## config.mk

```make
export PLATFORM = ihp-sg13g2
export DESIGN_NAME = irq_pending_encoder_17
export DESIGN_NICKNAME = d
export VERILOG_FILES = /design/src/rtl/irq17_pkg.sv /design/src/rtl/irq_prio_enc17.sv /design/src/rtl/irq_pending_encoder_17.sv
export SDC_FILE = /design/constraint.sdc
export NUM_CORES = 1
export LEC_CHECK = 0
export ABC_AREA = 1
export BUFFER_PORTS_ARGS = -buffer_cell sg13g2_buf_4
export CORE_ASPECT_RATIO = 0.9
export CORE_UTILIZATION = 50
export CTS_CLUSTER_DIAMETER = 60
export DETAILED_ROUTE_END_ITERATION = 7
export GPL_TIMING_DRIVEN = 0
export HOLD_SLACK_MARGIN = 0.03
export PLACE_DENSITY = 0.82
export SLEW_MARGIN = 25
export SYNTH_ARGS = -nofsm -noshare
export SYNTH_HDL_FRONTEND = slang
export SYNTH_HIERARCHICAL = 1
export SYNTH_SLANG_ARGS = --single-unit
```

## constraint.sdc

```tcl
create_clock -name GlobalClock -period 1.2 [get_ports GlobalClock]
set_input_delay 0.12 -clock GlobalClock [delete_from_list [all_inputs] [get_ports GlobalClock]]
set_output_delay 0.12 -clock GlobalClock [all_outputs]
set_load 0.05 [all_outputs]
```

## src/rtl/irq17_pkg.sv

```systemverilog
// Shared definitions for the 17-source pending-interrupt encoder.
package irq17_pkg;

    localparam int NUM_SRC = 17;
    localparam int IDX_W   = 5;

    localparam logic [7:0] OVR_MAX = 8'hFF;

    // Offer handshake states: idle, offering one source, one-cycle gap after an ack.
    typedef enum logic [1:0] {
        IDLE = 2'b00,
        REQ  = 2'b01,
        GAP  = 2'b10
    } irq_state_e;

    // Saturating 8-bit increment used by the overrun counter.
    function automatic logic [7:0] sat_inc8(input logic [7:0] value);
        logic [7:0] result;
        if (value == OVR_MAX) begin
            result = value;
        end else begin
            result = value + 8'd1;
        end
        return result;
    endfunction

endpackage

```

## src/rtl/irq_prio_enc17.sv

```systemverilog
// Lowest-index-first priority encoder over a 17-bit request vector.
module irq_prio_enc17
    import irq17_pkg::*;
(
    input  logic [NUM_SRC-1:0] vec,
    output logic               found,
    output logic [IDX_W-1:0]   idx
);

    // Scan from the top down so the lowest set bit is the last one written.
    always_comb begin
        found = 1'b0;
        idx   = {IDX_W{1'b0}};
        for (int i = NUM_SRC - 1; i >= 0; i--) begin
            found = found | vec[i];
            idx   = vec[i] ? IDX_W'(i) : idx;
        end
    end

endmodule

```

## src/rtl/irq_pending_encoder_17.sv

```systemverilog
// Latches 17 request sources into a pending register, offers the lowest
// enabled pending source to the CPU, and clears it on acknowledge.
module irq_pending_encoder_17
    import irq17_pkg::*;
#(
    parameter logic [NUM_SRC-1:0] POLARITY_MASK = 17'h00000,
    parameter logic [NUM_SRC-1:0] EDGE_MASK     = 17'h00000
) (
    input  logic               GlobalClock,
    input  logic               Reset_n,
    input  logic [NUM_SRC-1:0] Src,
    input  logic [NUM_SRC-1:0] Enable_mask,
    output logic               Irq_any,
    output logic               Irq_req,
    output logic [IDX_W-1:0]   Irq_idx,
    input  logic               Irq_ack,
    output logic [NUM_SRC-1:0] Pending,
    output logic [7:0]         Overrun_cnt
);

    logic [NUM_SRC-1:0] s_real_s;
    logic [NUM_SRC-1:0] s_prev_r;
    logic [NUM_SRC-1:0] set_s;
    logic [NUM_SRC-1:0] clr_s;
    logic [NUM_SRC-1:0] pend_r;
    logic [NUM_SRC-1:0] pend_next_s;
    logic [NUM_SRC-1:0] sel_vec_s;
    logic               sel_found_s;
    logic [IDX_W-1:0]   sel_idx_s;
    logic               ovr_hit_s;
    irq_state_e         state_r;
    logic               req_r;
    logic [IDX_W-1:0]   idx_r;
    logic [7:0]         ovr_cnt_r;

    assign s_real_s  = Src ^ POLARITY_MASK;
    assign sel_vec_s = pend_r & Enable_mask;

    irq_prio_enc17 u_prio_enc (
        .vec   (sel_vec_s),
        .found (sel_found_s),
        .idx   (sel_idx_s)
    );

    // Per-bit set condition: rising edge for edge sources, asserted level otherwise.
    always_comb begin
        set_s = (EDGE_MASK & s_real_s & ~s_prev_r) | (~EDGE_MASK & s_real_s);
    end

    // One-hot clear of the offered source when the CPU acknowledges it.
    always_comb begin
        clr_s = {NUM_SRC{1'b0}};
        if ((state_r == REQ) && Irq_ack) begin
            clr_s = {{(NUM_SRC-1){1'b0}}, 1'b1} << idx_r;
        end else begin
            clr_s = {NUM_SRC{1'b0}};
        end
    end

    // Next pending value (set beats clear) and overrun detection on edge sources.
    always_comb begin
        pend_next_s = (pend_r & ~clr_s) | set_s;
        ovr_hit_s   = |(set_s & EDGE_MASK & pend_r & ~clr_s);
    end

    // Input history, pending bits and overrun counter.
    always_ff @(posedge GlobalClock or negedge Reset_n) begin
        if (!Reset_n) begin
            s_prev_r  <= {NUM_SRC{1'b0}};
            pend_r    <= {NUM_SRC{1'b0}};
            ovr_cnt_r <= 8'h00;
        end else begin
            s_prev_r <= s_real_s;
            pend_r   <= pend_next_s;
            if (ovr_hit_s) begin
                ovr_cnt_r <= sat_inc8(ovr_cnt_r);
            end else begin
                ovr_cnt_r <= ovr_cnt_r;
            end
        end
    end

    // Offer handshake: capture the winner in IDLE, hold it through REQ, one idle GAP after ack.
    always_ff @(posedge GlobalClock or negedge Reset_n) begin
        if (!Reset_n) begin
            state_r <= IDLE;
            req_r   <= 1'b0;
            idx_r   <= {IDX_W{1'b0}};
        end else begin
            case (state_r)
                IDLE: begin
                    if (sel_found_s) begin
                        state_r <= REQ;
                        req_r   <= 1'b1;
                        idx_r   <= sel_idx_s;
                    end else begin
                        state_r <= IDLE;
                        req_r   <= 1'b0;
                    end
                end
                REQ: begin
                    if (Irq_ack) begin
                        state_r <= GAP;
                        req_r   <= 1'b0;
                    end else begin
                        state_r <= REQ;
                        req_r   <= 1'b1;
                    end
                end
                GAP: begin
                    state_r <= IDLE;
                    req_r   <= 1'b0;
                end
                default: begin
                    state_r <= IDLE;
                    req_r   <= 1'b0;
                end
            endcase
        end
    end

    assign Irq_any     = sel_found_s;
    assign Irq_req     = req_r;
    assign Irq_idx     = idx_r;
    assign Pending     = pend_r;
    assign Overrun_cnt = ovr_cnt_r;

endmodule
```

## ihp-sg13g2_excerpts/config.mk

```make
# Excerpt of ihp-sg13g2/config.mk
# The design's config.mk overrides what is set with ?=.
export DONT_USE_CELLS += \
sg13g2_lgcp_1 \
sg13g2_sighold \
sg13g2_slgcp_1 \
sg13g2_dfrbp_2
export IO_PLACER_V ?= Metal2
export IO_PLACER_H ?= Metal3
export CORE_MARGIN ?= 17.5
export PLACE_DENSITY ?= 0.65
export MIN_ROUTING_LAYER    ?= Metal2
export MAX_ROUTING_LAYER    ?= Metal5
```

## ihp-sg13g2_excerpts/tech.lef

```lef
# Excerpt of ihp-sg13g2/lef/sg13g2_tech.lef
LAYER Metal1
  TYPE ROUTING ;
  DIRECTION HORIZONTAL ;
  PITCH 0.42 ;
  WIDTH 0.16 ;
END Metal1
LAYER Metal2
  TYPE ROUTING ;
  DIRECTION VERTICAL ;
  PITCH 0.48 ;
  WIDTH 0.20 ;
END Metal2
LAYER Metal3
  TYPE ROUTING ;
  DIRECTION HORIZONTAL ;
  PITCH 0.42 ;
  WIDTH 0.20 ;
END Metal3
LAYER Metal4
  TYPE ROUTING ;
  DIRECTION VERTICAL ;
  PITCH 0.48 ;
  WIDTH 0.20 ;
END Metal4
LAYER Metal5
  TYPE ROUTING ;
  DIRECTION HORIZONTAL ;
  PITCH 0.42 ;
  WIDTH 0.20 ;
END Metal5
# Excerpt of ihp-sg13g2/lef/sg13g2_stdcell.lef
SITE CoreSite
  CLASS CORE ;
  SIZE 0.48 BY 3.78 ;
END CoreSite
```

## ihp-sg13g2_excerpts/setRC.tcl

```tcl
# Excerpt of ihp-sg13g2/setRC.tcl
# Resistance in kohm and capacitance in pF, per um of wire. Final timing uses extracted values instead.
set_layer_rc -layer Metal2 -resistance 2.53519E-03 -capacitance 1.69121E-04
set_layer_rc -layer Metal3 -resistance 1.54329E-03 -capacitance 1.82832E-04
set_layer_rc -layer Metal4 -resistance 6.31424E-04 -capacitance 1.66454E-04
set_layer_rc -layer Metal5 -resistance 6.84051E-04 -capacitance 8.57431E-05
set_wire_rc -signal -resistance 2.07259E-03 -capacitance 1.73072E-04
set_wire_rc -clock -resistance 2.48603E-03 -capacitance 1.44812E-04
```

## ihp-sg13g2_excerpts/cells.lib

```liberty
/* Excerpt of the cell library that the flow read, with its values unchanged. Cells: for some kinds
   of gate, the type with the most total area after synthesis (run 1). Some cells of the worst setup
   path after layout (run 1) are included. Some of that path's arcs have their delay table, with
   only the index points near the path's slews and loads. Further tables are examples, with their
   first few index points only. Other cells, attributes and tables are omitted. */
/* ihp-sg13g2/lib/sg13g2_stdcell_typ_1p20V_25C.lib */
library (sg13g2_stdcell_typ_1p20V_25C) {
  delay_model : table_lookup;
  capacitive_load_unit (1,pf);
  leakage_power_unit : "1pW";
  time_unit : "1ns";
  voltage_unit : "1V";
  nom_temperature : 25;
  nom_voltage : 1.2;
  operating_conditions (sg13g2_stdcell_typ_1p20V_25C) {
    process : 1;
    temperature : 25;
    voltage : 1.2;
  }
  lu_table_template (TIMING_DELAY_7x7ds1) {
    variable_1 : input_net_transition;
    variable_2 : total_output_net_capacitance;
  }
  power_lut_template (passive_POWER_7x1ds1) {
    variable_1 : input_transition_time;
  }
  cell (sg13g2_buf_1) {
    area : 7.2576;
    cell_leakage_power : 110.317;
    pin (X) {
      direction : "output";
      function : "A";
    }
    pin (A) {
      direction : "input";
      capacitance : 0.00226339;
    }
  }
  cell (sg13g2_buf_2) {
    area : 9.072;
    pin (X) {
      direction : "output";
      function : "A";
      timing () {
        related_pin : "A";
        timing_sense : positive_unate;
        timing_type : combinational;
        cell_fall (TIMING_DELAY_7x7ds1) {
          index_1 ("0.0966, 0.174");
          index_2 ("0.001, 0.0468");
          values ( \
            "0.0973287, 0.160149", \
            "0.121182, 0.185907" \
          );
        }
      }
    }
    pin (A) {
      direction : "input";
      capacitance : 0.00261926;
    }
  }
  cell (sg13g2_dfrbpq_1) {
    area : 48.9888;
    cell_leakage_power : 510.516;
    pin (Q) {
      direction : "output";
      function : "IQ";
    }
    pin (CLK) {
      direction : "input";
      capacitance : 0.00276968;
      internal_power () {
        rise_power (passive_POWER_7x1ds1) {
          index_1 ("0.0186, 0.0966, 0.174");
          values ( \
            "0.0110468, 0.0106605, 0.0106869" \
          );
        }
      }
    }
    pin (D) {
      direction : "input";
      capacitance : 0.00141962;
    }
    pin (RESET_B) {
      direction : "input";
      capacitance : 0.00508666;
    }
    ff (IQ,IQN) {
      clear : "RESET_B'";
      clocked_on : "CLK";
      next_state : "D";
    }
  }
  cell (sg13g2_dfrbpq_2) {
    area : 50.8032;
    pin (Q) {
      direction : "output";
      function : "IQ";
      timing () {
        related_pin : "CLK";
        timing_sense : non_unate;
        timing_type : rising_edge;
        cell_fall (TIMING_DELAY_7x7ds1) {
          index_1 ("0.0186, 0.0966");
          index_2 ("0.001, 0.0468, 0.078");
          values ( \
            "0.166796, 0.229169, 0.264228", \
            "0.204373, 0.266674, 0.301771" \
          );
        }
      }
    }
    pin (CLK) {
      direction : "input";
      capacitance : 0.00277906;
    }
    pin (D) {
      direction : "input";
      capacitance : 0.00142328;
    }
    pin (RESET_B) {
      direction : "input";
      capacitance : 0.00513072;
    }
    ff (IQ,IQN) {
      clear : "RESET_B'";
      clocked_on : "CLK";
      next_state : "D";
    }
  }
  cell (sg13g2_inv_1) {
    area : 5.4432;
    cell_leakage_power : 63.0032;
    pin (Y) {
      direction : "output";
      function : "!(A)";
    }
    pin (A) {
      direction : "input";
      capacitance : 0.00286745;
    }
  }
  cell (sg13g2_inv_2) {
    area : 7.2576;
    pin (Y) {
      direction : "output";
      function : "!(A)";
      timing () {
        related_pin : "A";
        timing_sense : negative_unate;
        timing_type : combinational;
        cell_fall (TIMING_DELAY_7x7ds1) {
          index_1 ("0.0186, 0.0966");
          index_2 ("0.001, 0.0468");
          values ( \
            "0.0173028, 0.0716669", \
            "0.0342181, 0.117249" \
          );
        }
      }
    }
    pin (A) {
      direction : "input";
      capacitance : 0.00567488;
    }
  }
  cell (sg13g2_nand2_1) {
    area : 7.2576;
    cell_leakage_power : 81.2456;
    pin (Y) {
      direction : "output";
      function : "!(A*B)";
    }
    pin (A) {
      direction : "input";
      capacitance : 0.00288593;
    }
    pin (B) {
      direction : "input";
      capacitance : 0.00297812;
    }
  }
  cell (sg13g2_nand3_1) {
    area : 9.072;
    pin (Y) {
      direction : "output";
      function : "!(A*B*C)";
      timing () {
        related_pin : "A";
        timing_sense : negative_unate;
        timing_type : combinational;
        cell_fall (TIMING_DELAY_7x7ds1) {
          index_1 ("0.0186, 0.0966, 0.174");
          index_2 ("0.001, 0.0234");
          values ( \
            "0.0439296, 0.180243", \
            "0.0694206, 0.217081", \
            "0.0856332, 0.252329" \
          );
        }
      }
    }
    pin (A) {
      direction : "input";
      capacitance : 0.00287977;
    }
    pin (B) {
      direction : "input";
      capacitance : 0.00300949;
    }
    pin (C) {
      direction : "input";
      capacitance : 0.00297917;
    }
  }
  cell (sg13g2_nor2_1) {
    area : 7.2576;
    cell_leakage_power : 82.9235;
    pin (Y) {
      direction : "output";
      function : "!(A+B)";
    }
    pin (A) {
      direction : "input";
      capacitance : 0.00304068;
    }
    pin (B) {
      direction : "input";
      capacitance : 0.00291906;
    }
  }
  cell (sg13g2_nor2_2) {
    area : 10.8864;
    pin (Y) {
      direction : "output";
      function : "!(A+B)";
      timing () {
        related_pin : "A";
        timing_sense : negative_unate;
        timing_type : combinational;
        cell_rise (TIMING_DELAY_7x7ds1) {
          index_1 ("0.0966, 0.174");
          index_2 ("0.001, 0.0234");
          values ( \
            "0.0627281, 0.136898", \
            "0.0745904, 0.16073" \
          );
        }
      }
    }
    pin (A) {
      direction : "input";
      capacitance : 0.00580332;
    }
    pin (B) {
      direction : "input";
      capacitance : 0.00560432;
    }
  }
}
```

-- The excerpt's cells in the synthesized netlist (run 1)
- instances and area (cell type ; count ; total area (µm²)):
    dfrbpq_1 ; 24 ; 1175.7
    nand2_1 ; 56 ; 406.4
    inv_1 ; 51 ; 277.6
    nand3_1 ; 21 ; 190.5
    nor2_1 ; 11 ; 79.8
    buf_1 ; 9 ; 65.3
    inv_2 ; 3 ; 21.8
    buf_2 ; 1 ; 9.1
    types not in the excerpt (15) ; 45 ; 468.1
    total ; 221 ; 2694.4

-- Cell delays on the worst setup path of the routed design (run 1)
With extracted wires. A load is pins plus wire; the timer also models wire resistance, so a delay can differ from the table's value at that load.
- kind: register -> output
- launch clock arrival: 0.1916 ns
- arcs (cell type ; timing arc ; edge in and out ; input wire delay (ns) ; input slew (ns) ; fanout ; load (pF) ; cell delay (ns)):
    dfrbpq_2 ; CLK -> Q ; rise -> fall ; 0.0000 ; 0.0476 ; 3 ; 0.0177 ; 0.2034
    nand2_2 ; A -> Y ; fall -> rise ; 0.0001 ; 0.0399 ; 1 ; 0.0065 ; 0.0342
    inv_2 ; A -> Y ; rise -> fall ; 0.0001 ; 0.0266 ; 2 ; 0.0098 ; 0.0300
    nor2_2 ; B -> Y ; fall -> rise ; 0.0001 ; 0.0216 ; 2 ; 0.0076 ; 0.0522
    nand3_1 ; A -> Y ; rise -> fall ; 0.0000 ; 0.0480 ; 2 ; 0.0125 ; 0.1254
    nor2_2 ; A -> Y ; fall -> rise ; 0.0001 ; 0.1245 ; 2 ; 0.0115 ; 0.1038
    nand4_1 ; A -> Y ; rise -> fall ; 0.0002 ; 0.0819 ; 2 ; 0.0093 ; 0.1465
    buf_2 ; A -> X ; fall -> fall ; 0.0001 ; 0.1478 ; 1 ; 0.0130 ; 0.1298
    buf_8 ; A -> X ; fall -> fall ; 0.0002 ; 0.0362 ; 1 ; 0.0521 ; 0.0892
- arrival: 1.1077 ns
- required time: 1.0800 ns
- slack: -0.0277 ns

==> results of run 1 <==
[synthesized netlist by cell type (2+ instances only)]
cell      count
nand2_1      56
inv_1        51
dfrbpq_1     24
nand3_1      21
nand2_2      13
nor2_1       11
buf_1         9
nor3_1        8
a21oi_1       7
inv_2         3
inv_4         3
nand2b_1      2
nor4_1        2
o21ai_1       2
[through the flow]
step           setup TNS (ns)  area [µm²]  instances  setup WS (ns)  total power [mW]
3_5_place_dp          -0.7390        3741        296        -0.1707             2.245
2_1_floorplan          -2.409        2812        228        -0.4117             1.888
5_1_grt               -0.6892        4135        333        -0.1282             2.865
3_3_place_gp         -0.06481        3683        288       -0.02393             2.199
6_report             -0.02773        4135        333       -0.02773             2.731
4_1_cts                     0        3964        319      0.0006264             2.613
[layer usage]
metal | up-vias | global-route usage, % | part of all wire [%]
Metal3 | 33 | 11.29 | 41
Metal5 | - | 0 | 0
Metal4 | 0 | 0.4959 | 2.3
Metal1 | 885 | - | -
Metal2 | 660 | 22.15 | 57
[layout by cell type (no fill, tap or decap), drive strengths merged, types with 2 or more instances in the layout]
cell      n
buf     116
tielo     8
nor3      8
dfrbpq   24
a21oi     8
nor2     11
inv      57
nand3    21
nand2b    2
nor4      2
o21ai     2
nor2b     2
nand2    69
[critical path, cell delays in order (launching register included)]
cell	delay [ns]
dfrbpq_2	0.20
nand2_2	0.03
inv_2	0.03
nor2_2	0.05
nand3_1	0.13
nor2_2	0.10
nand4_1	0.15
buf_2	0.13
buf_8	0.09
[final timing paths]
kind	from	endpoint	slack, ns
max	Pending[11]	Irq_any	-0.03
min	Src[1]	Pending[1]	0.08
max reg2reg	Pending[11]	Irq_req	0
min reg2reg	Pending[2]	Pending[2]	0.30
max in group asynchronous	Reset_n	Irq_idx[2]	0.62
min in group asynchronous	Reset_n	Pending[15]	0.27
[state kept, by name, indices dropped and copies added (netlist names)]
signal and count:
Irq_idx 5, Pending 17, Irq_req 1, state_r 1
[timing repair]
action | CTS | global route
resized for setup | 5 | 20
endpoints found under the hold margin | 0 | 0
pin swaps | 7 | 7
gates cloned | 0 | 0
endpoints found under the setup margin | 6 | 15
setup buffers | 17 | 16
[cell type report]
| class | instances | area [µm²] | share of cell area (%) |
|---|---|---|---|
| flip-flops and latches | 24 | 1203 | 29.09 |
| plain buffers | 10 | 90.72 | 2.194 |
| multi-input cells | 128 | 1163 | 28.13 |
| tie cells | 8 | 58.06 | 1.404 |
| inverters | 57 | 341.1 | 8.249 |
| repair buffers | 99 | 1192 | 28.83 |
| clock buffers | 7 | 87.09 | 2.106 |
[kinds of logic after synthesis]
group | synth area share, %
DFF | 43.64
and+or+nand+nor | 36.57
other | 0.2694
AOI/OAI and AO/OA | 3.569
buffers and inverters | 15.96
[report_power, final]
| group | internal, mW | total, mW | switching [mW] |
|---|---|---|---|
| logic | 0.437 | 1.10 | 0.661 |
| clock network | 0.173 | 0.349 | 0.176 |
| registers | 1.20 | 1.28 | 0.0845 |
==> qor.csv, run 1 <==
stage,metric,value,unit
detailed_routing,DR WL Metal3,2.665,mm
power_and_ir_drop,Peak VDD IR,6.891,mV
clock_network,Num CTS Buffers,5,
floorplan,Die Width,112.4,µm
logic_synthesis,"Seq/Total Area, Yosys",43.64,%
global_routing,GRT overflow,0,
placed_design,HPWL after DPL,5.170,mm
logic_synthesis,Syn Area/Cell,12.19,µm²
floorplan,Die ar.,11760,µm²
timing,final worst path period share,102.3,%
floorplan,I/O pins,69,
floorplan,number of cell rows,18,
placed_design,routability cong.,0.4983,
worst_setup_path,"critical path fanouts, max",3,
timing,hold_ws,0.08147,ns
worst_setup_path,CP endpoint kind,output pin,
detailed_routing,Antenna Violating Nets Remaining,0,
global_routing,first-pass GRT wire length,10.30,mm
detailed_routing,DR WL/cell,19.71,µm
global_routing,initial antenna violation count,0,
flow_run,MaxCap Viol Count,0,
timing,# setup viols final,1,
clock_network,Sink Count,24,
floorplan,die height,104.6,µm
detailed_routing,final wirelength,6.563,mm
power_and_ir_drop,LEAKAGE,100.2,nW
floorplan,core area,5225,µm²
floorplan,Initial Utilization,51.56,%
power_and_ir_drop,power per cell area,660.5,nW/µm²
worst_setup_path,CP Launch Type,flop,
logic_synthesis,synthesis-stage register bit count,24,
placed_design,port buffer count,60,
clock_network,CTS Buffer Depth,2,
logic_synthesis,Gate Count Post-Synth,221,
layout,Fillers,245,
timing,final hold vios,0,
worst_setup_path,Worst Path Arrival,1.11,ns
detailed_routing,total vias in the final route,1578,
clock_network,hold_buf cts,0,
clock_network,root buffer cell,buf_4,
detailed_routing,Metal2 wire length,3.747,mm
logic_synthesis,post-synth top area share,43.64,%
logic_synthesis,Unique masters post-synth,23,
global_routing,number of global-route vias before repair,1615,
outcome,status,"complete, but fails checks",
timing,final worst path period need,1.228,ns
logic_synthesis,top area cells in the synthesized netlist,"dfrbpq_1, nand2_1, inv_1",
clock_network,CTS H-tree lvls,2,
timing,Max Transition Viols Final,0,
layout,layout cell share with drive strength beyond 1,40.54,%
worst_setup_path,WS Path Type,reg2out,
logic_synthesis,YS warnings,4,
timing,worst slew pin tran,0.2369,ns
layout,final net count,370,
timing,Clock Skew,0.003270,ns
timing,f_max,814.5,MHz
layout,area grow syn2layout,53.47,%
detailed_routing,1st-iter DRT viols,112,
outcome,failing checks,negative setup slack,
floorplan,n_taps,0,
clock_network,worst skew pair latency,0.19,ns
layout,ANT cells,0,
global_routing,largest net degree at the start of global routing,9,
detailed_routing,WL Metal4,150,µm
timing,worst setup margin,-0.02773,ns
logic_synthesis,top_reg_cell synth,dfrbpq_1,
min_path,Hold Crit Class,in2reg,
logic_synthesis,"area leader, netlist",dfrbpq_1,
detailed_routing,DR pass1 iterations,4,
layout,fin util,79.13,%
timing,RSZ-0062 raised after global routing,true,
min_path,Min-Delay Path Depth,3,
worst_setup_path,FF-to-FF path depth,10,
global_routing,GRT Overall Usage,8.122,%
clock_network,TritonCTS clock tree,built,
detailed_routing,DRC Markers,0,
timing,pins over their fanout limit,0,
clock_network,Clock transition at path regs,0.05,ns
timing,Slew headroom,90.55,%
logic_synthesis,synthesized area,2694,µm²
worst_setup_path,Crit path required time,1.08,ns
detailed_routing,drt via density,4.739,
Power figures use the tool's default switching activity.
==> run 2: changes to the inputs <==
CORE_UTILIZATION = 53   (was 50)
GPL_TIMING_DRIVEN = 1   (was 0)
PLACE_DENSITY = 0.86   (was 0.82)
clock period = 1.43 ns   (was 1.2 ns; I/O delays follow)
==> run 2 against run 1 <==
Clock skew is 0.0042 ns higher. Critical path type unchanged. Sequential power is 16% lower. Total power is 21% lower. Clock power is 13% lower. Largest power group unchanged. The flow now finishes without violations. Highest routed layer unchanged. Setup slack better by 0.19 ns.
==> qor.csv, run 2 (synthesis gave the netlist of run 1 again) <==
stage,metric,value,unit,change
outcome,status,finished clean,,"was complete, but fails checks"
detailed_routing,1st-iter DRT viols,140,,was 112
timing,# setup viols final,0,,was 1
floorplan,die height,102.6,µm,was 104.6 µm
layout,final net count,329,,was 370
power_and_ir_drop,Peak VDD IR,6.431,mV,was 6.891 mV
min_path,Hold Crit Class,in2reg,,unchanged
timing,Max Transition Viols Final,0,,unchanged
worst_setup_path,CP endpoint kind,output pin,,unchanged
clock_network,TritonCTS clock tree,built,,unchanged
timing,Clock Skew,0.007511,ns,was 0.003270 ns
clock_network,root buffer cell,buf_4,,unchanged
global_routing,initial antenna violation count,0,,unchanged
timing,final worst path period need,1.267,ns,
timing,final hold vios,0,,unchanged
clock_network,CTS Buffer Depth,2,,unchanged
power_and_ir_drop,LEAKAGE,93.23,nW,was 100.2 nW
min_path,Min-Delay Path Depth,2,,was 3
layout,max reg flops,17,,unchanged
global_routing,number of global-route vias before repair,1470,,was 1615
floorplan,Die Width,110.2,µm,was 112.4 µm
worst_setup_path,crit-path cells,nand2_2 > inv_2 > nor2_2 > nand3_1 > nor2_1 > nand4_1 > buf_4,,was nand2_2 > inv_2 > nor2_2 > nand3_1 > nor2_2 > nand4_1 > buf_2 > buf_8
layout,ANT cells,0,,unchanged
worst_setup_path,worst r2r dst,Irq_idx[2],,was Irq_req
timing,worst setup margin,0.1633,ns,was -0.02773 ns
floorplan,number of cell rows,17,,was 18
worst_setup_path,max incr delay on CP,0.20,ns,about the same
detailed_routing,top layer in use,Metal4,,unchanged
detailed_routing,DR WL Metal3,2.413,mm,was 2.665 mm
timing,final worst path period share,88.58,%,
timing,Slew headroom,90.77,%,was 90.55%
floorplan,n_taps,0,,unchanged
worst_setup_path,WS Path Type,reg2out,,unchanged
worst_setup_path,R2R setup slack,0.16,ns,was 0 ns
worst_setup_path,Crit-path slowest cell,dfrbpq_2,,unchanged
timing,pins over their fanout limit,0,,unchanged
placed_design,Place WS,0.1257,ns,was -0.1707 ns
power_and_ir_drop,power per cell area,574.4,nW/µm²,was 660.5 nW/µm²
worst_setup_path,Crit path required time,1.29,ns,was 1.08 ns
global_routing,largest net degree at the start of global routing,9,,unchanged
global_routing,GRT overflow,0,,unchanged
detailed_routing,WL Metal4,70,µm,was 150 µm
detailed_routing,total vias in the final route,1403,,was 1578
clock_network,Post-CTS Setup Repair Bufs,0,,was 17
global_routing,GRT Overall Usage,7.715,%,was 8.122%
timing,TNS Setup,0,ns,was -0.02773 ns
worst_setup_path,FF-to-FF path depth,10,,unchanged
layout,layout cell share with drive strength beyond 1,38.23,%,was 40.54%
flow_run,MaxCap Viol Count,0,,unchanged
layout,fin cells,293,,was 333
timing,f_max,789.5,MHz,
clock_network,Sink Count,24,,unchanged
clock_network,Num CTS Buffers,5,,unchanged
detailed_routing,final wirelength,5.805,mm,was 6.563 mm
detailed_routing,Metal2 wire length,3.321,mm,was 3.747 mm
detailed_routing,DRC Markers,0,,unchanged
placed_design,routability cong.,0.5053,,was 0.4983
min_path,Hold Path Origin,Irq_ack,,was Src[1]
layout,"commonest non-fill, non-tap cell in the layout",buf_4,,unchanged
placed_design,HPWL after DPL,4.949,mm,was 5.170 mm
floorplan,Initial Utilization,56.00,%,was 51.56%
layout,area grow syn2layout,38.72,%,was 53.47%
worst_setup_path,CP Launch Type,flop,,unchanged
floorplan,I/O pins,69,,unchanged
clock_network,Clock transition at path regs,0.05,ns,about the same
placed_design,placed cell area,3642,µm²,was 3741 µm²
global_routing,first-pass GRT wire length,9.468,mm,was 10.30 mm
detailed_routing,drt via density,4.788,,was 4.739
detailed_routing,Antenna Violating Nets Remaining,0,,unchanged
layout,Finished Cell Area,3738,µm²,was 4135 µm²
detailed_routing,DR pass1 iterations,4,,unchanged
clock_network,worst skew pair latency,0.20,ns,was 0.19 ns
timing,RSZ-0062 raised after global routing,false,,was true
clock_network,CTS H-tree lvls,2,,unchanged
placed_design,port buffer count,60,,unchanged
floorplan,Die ar.,11310,µm²,was 11760 µm²
timing,worst slew pin tran,0.2315,ns,was 0.2369 ns
min_path,Hold EP,Irq_req,,was Pending[1]
worst_setup_path,Critical R2R Launch,Pending[14],,was Pending[11]
worst_setup_path,"critical path fanouts, max",3,,unchanged
detailed_routing,DR WL/cell,19.81,µm,was 19.71 µm
floorplan,core area,4812,µm²,was 5225 µm²
placed_design,placed insts,285,,was 296
worst_setup_path,Worst Path Arrival,1.12,ns,was 1.11 ns
layout,most frequent cells in the layout,"buf_4, nand2_1, inv_1, nand3_1, nand2_2",,"was buf_4, nand2_1, inv_1, buf_1, nand3_1"
[run 2: how the worst max path moves through the flow]
| stage | from | slack (ns) | to |
|---|---|---|---|
| 6_report | Pending[14] | 0.16 | Irq_any |
| 2_1_floorplan | Pending[14] | -0.18 | Irq_idx[0] |
| 5_1_grt | Pending[15] | 0.004 | Irq_idx[2] |
| 3_5_place_dp | Enable_mask[8] | 0.13 | Irq_idx[3] |
| 3_3_place_gp | Enable_mask[8] | 0.18 | Irq_idx[3] |
| 4_1_cts | Pending[8] | 0.12 | Irq_idx[3] |
[run 2: layout make-up]
cell class / count / area, µm²
fill: 234 / 1074
multi-input combinational: 128 / 1114
inverter: 57 / 337.5
clock buffer: 8 / 94.35
tie: 8 / 58.06
sequential: 24 / 1203
timing repair buffer: 68 / 930.8
[run 2: routing by layer]
metal   global-route usage, %  vias to the layer above
Metal1                      -                      803
Metal2                  21.24                      579
Metal3                  10.95                       21
Metal4                0.04239                        0
Metal5                      0                        -
[run 2: timing repair]
item                       4_1_cts  5_1_grt
setup endpoints to repair        0        4
gates resized for setup          0        1
hold buffers                     0        0
[run 2: stage by stage]
stage / hold WS, ns / power (mW) / util [%]
final: 0.09472 / 2.147 / 77.68
after global routing: 0.08367 / 2.270 / 77.68
after CTS: 0.08963 / 2.150 / 77.64
after detailed placement: 0.2929 / 1.844 / 75.68
after global placement: 0.2852 / 1.832 / 75.68
after floorplan: 0.2239 / 1.585 / -
[run 2: report_power, final]
group          switching [mW]  total [mW]  internal, mW
clock                   0.151       0.303         0.153
combinational           0.485       0.759         0.274
sequential             0.0772        1.08          1.01
[run 2: worst max-delay path: cells and delay by family, from the launching register on]
| kind | cells | cell delay [ns] |
|---|---|---|
| and+or+nand+nor | 5 | 0.52 |
| buffers and inverters | 2 | 0.20 |
| DFF | 1 | 0.20 |
==> run 3: changes to the inputs <==
CORE_MARGIN = 20   (was not set)
CORE_UTILIZATION = 50   (was 53)
CTS_CLUSTER_SIZE = 6   (was not set)
PLACE_DENSITY = 0.82   (was 0.86)
clock period = 1.3 ns   (was 1.43 ns; I/O delays follow)
==> run 3 against run 2 <==
Critical path depth rose by 3. Register-to-register slack got worse by 0.12 ns. Cell count rose by 2.0%. Combinational power rose by 11%. Clock power rose by 6.9%. Die area rose by 14%. Total power rose by 10%. Clock skew fell by 0.0020 ns. Sequential power rose by 11%. Global-route usage fell by 1.1 points. Cell area rose by 1.6%. Hold slack got worse by 0.0076 ns. Highest routed layer unchanged.
==> qor.csv, run 3 (synthesis gave the netlist of run 1 again) <==
stage,metric,value,unit,change
clock_network,Num CTS Buffers,5,,unchanged
worst_setup_path,"critical path fanouts, max",8,,was 3
global_routing,first-pass GRT wire length,9.417,mm,was 9.468 mm
floorplan,core area,4935,µm²,was 4812 µm²
detailed_routing,final wirelength,6.088,mm,was 5.805 mm
floorplan,die height,109.6,µm,was 102.6 µm
layout,Reg area,1203,µm²,unchanged
worst_setup_path,Critical R2R Launch,Pending[14],,unchanged
worst_setup_path,Crit-path slowest cell,dfrbpq_2,,unchanged
placed_design,port buffer count,60,,unchanged
layout,ANT cells,0,,unchanged
layout,layout cell share with drive strength beyond 1,38.46,%,was 38.23%
worst_setup_path,CP Launch Type,flop,,unchanged
clock_network,Clock transition at path regs,0.05,ns,about the same
detailed_routing,DR WL/cell,20.36,µm,was 19.81 µm
flow_run,MaxCap Viol Count,0,,unchanged
worst_setup_path,worst path bufs/invs,2,,unchanged
placed_design,Place WS,0.04020,ns,was 0.1257 ns
floorplan,number of cell rows,17,,unchanged
clock_network,TritonCTS clock tree,built,,unchanged
floorplan,I/O pins,69,,unchanged
timing,pins over their fanout limit,0,,unchanged
worst_setup_path,CP endpoint kind,flop,,was output pin
clock_network,CTS Buffer Depth,2,,unchanged
timing,# setup viols final,0,,unchanged
layout,fin util,76.91,%,was 77.68%
layout,max reg flops,17,,unchanged
worst_setup_path,R2R setup slack,0.05,ns,was 0.16 ns
clock_network,root buffer cell,buf_4,,unchanged
worst_setup_path,Most common cell on crit path,nor2_2,,
clock_network,CTS H-tree lvls,2,,unchanged
timing,worst slew pin tran,0.2381,ns,was 0.2315 ns
placed_design,HPWL after DPL,5.124,mm,was 4.949 mm
layout,final net count,336,,was 329
layout,most frequent cells in the layout,"buf_4, nand2_1, inv_1, nand3_1, nand2_2",,unchanged
placed_design,routability cong.,0.5360,,was 0.5053
worst_setup_path,"CP delay by family, top",simple AND/OR/NAND/NOR gates,,unchanged
outcome,status,finished clean,,unchanged
worst_setup_path,max incr delay on CP,0.20,ns,about the same
timing,Slew headroom,90.50,%,was 90.77%
placed_design,placed insts,285,,unchanged
detailed_routing,DR pass1 iterations,4,,unchanged
detailed_routing,1st-iter DRT viols,85,,was 140
timing,Max Transition Viols Final,0,,unchanged
detailed_routing,total vias in the final route,1434,,was 1403
detailed_routing,Antenna Violating Nets Remaining,0,,unchanged
worst_setup_path,Crit path required time,1.37,ns,was 1.29 ns
detailed_routing,drt via density,4.796,,was 4.788
floorplan,n_taps,0,,unchanged
floorplan,Initial Utilization,54.60,%,was 56.00%
timing,worst setup margin,0.04668,ns,was 0.1633 ns
clock_network,worst skew pair latency,0.19,ns,was 0.20 ns
timing,final worst path period need,1.253,ns,
min_path,Hold Crit Class,in2reg,,unchanged
global_routing,initial antenna violation count,0,,unchanged
timing,TNS Setup,0,ns,unchanged
power_and_ir_drop,power per cell area,623.5,nW/µm²,was 574.4 nW/µm²
worst_setup_path,crit-path cells,nand2_2 > inv_2 > nor2_2 > nand3_1 > nor2_2 > nand4_1 > nand3b_1 > buf_4 > nor2_1 > a21oi_1,,was nand2_2 > inv_2 > nor2_2 > nand3_1 > nor2_1 > nand4_1 > buf_4
layout,Fillers,246,,was 234
global_routing,GRT Overall Usage,6.639,%,was 7.715%
layout,Multi-input gate area,1121,µm²,was 1114 µm²
clock_network,hold_buf cts,0,,unchanged
floorplan,Die ar.,12870,µm²,was 11310 µm²
timing,Clock Skew,0.005475,ns,was 0.007511 ns
worst_setup_path,WS Path Type,reg2reg,,was reg2out
worst_setup_path,Worst Setup SP,Pending[14],,unchanged
clock_network,Sink Count,24,,unchanged
global_routing,number of global-route vias before repair,1445,,was 1470
floorplan,Die Width,117.4,µm,was 110.2 µm
layout,fin cells,299,,was 293
global_routing,largest net degree at the start of global routing,9,,unchanged
detailed_routing,DRC Markers,0,,unchanged
worst_setup_path,Worst Path Arrival,1.33,ns,was 1.12 ns
timing,final hold vios,0,,unchanged
global_routing,GRT overflow,0,,unchanged
layout,area grow syn2layout,40.88,%,was 38.72%
power_and_ir_drop,Peak VDD IR,4.699,mV,was 6.431 mV
layout,"commonest non-fill, non-tap cell in the layout",buf_4,,unchanged
min_path,Hold Path Origin,Src[5],,was Irq_ack
timing,f_max,797.9,MHz,
power_and_ir_drop,LEAKAGE,96.25,nW,was 93.23 nW
timing,final worst path period share,96.41,%,
run 3: what timing repair did:
item                       CTS  global route
setup endpoints to repair    0             5
resized for setup            0             2
setup buffers                0             7
run 3: final cells by class:
| cell class | instances | share of cell area [%] |
|---|---|---|
| Tie cell | 8 | 1.530 |
| Timing Repair Buffer | 75 | 26.05 |
| Multi-Input combinational cell | 128 | 29.54 |
| Inverter | 57 | 8.891 |
| Clock buffer | 7 | 2.294 |
| Sequential cell | 24 | 31.69 |
run 3: final timing paths:
path | end | depth (start not counted)
worst max-delay path | Irq_idx[3] | 10
worst min-delay path | Pending[5] | 3
worst max register to register | Irq_idx[3] | 10
worst min register to register | Pending[16] | 2
max in group asynchronous | Pending[15] | 2
min in group asynchronous | Pending[4] | 1
run 3: through the flow:
stage	total power, mW	instance area, µm²	hold WS, ns
6_report	2.366	3796	0.08716
5_1_grt	2.485	3796	0.07807
4_1_cts	2.374	3738	0.08216
3_5_place_dp	2.048	3651	0.2901
3_3_place_gp	2.033	3651	0.2868
2_1_floorplan	1.743	2812	0.2109
run 3: report_power, final:
part / switching, mW / internal, mW
clock: 0.165 / 0.159
combinational: 0.534 / 0.313
sequential: 0.0877 / 1.11
total: 0.787 / 1.58
run 3: worst min-delay path, cell delays in order:
cell     delay [ns]
buf_4          0.06
inv_1          0.03
nand2_1        0.04
run 3: metal layers:
metal   vias up  global-route usage [%]  wire [µm]
Metal3       21                   10.68       2667
Metal5        -                       0          0
Metal1      815                       -          -
Metal2      598                   16.45       3308
Metal4        0                  0.1459        111
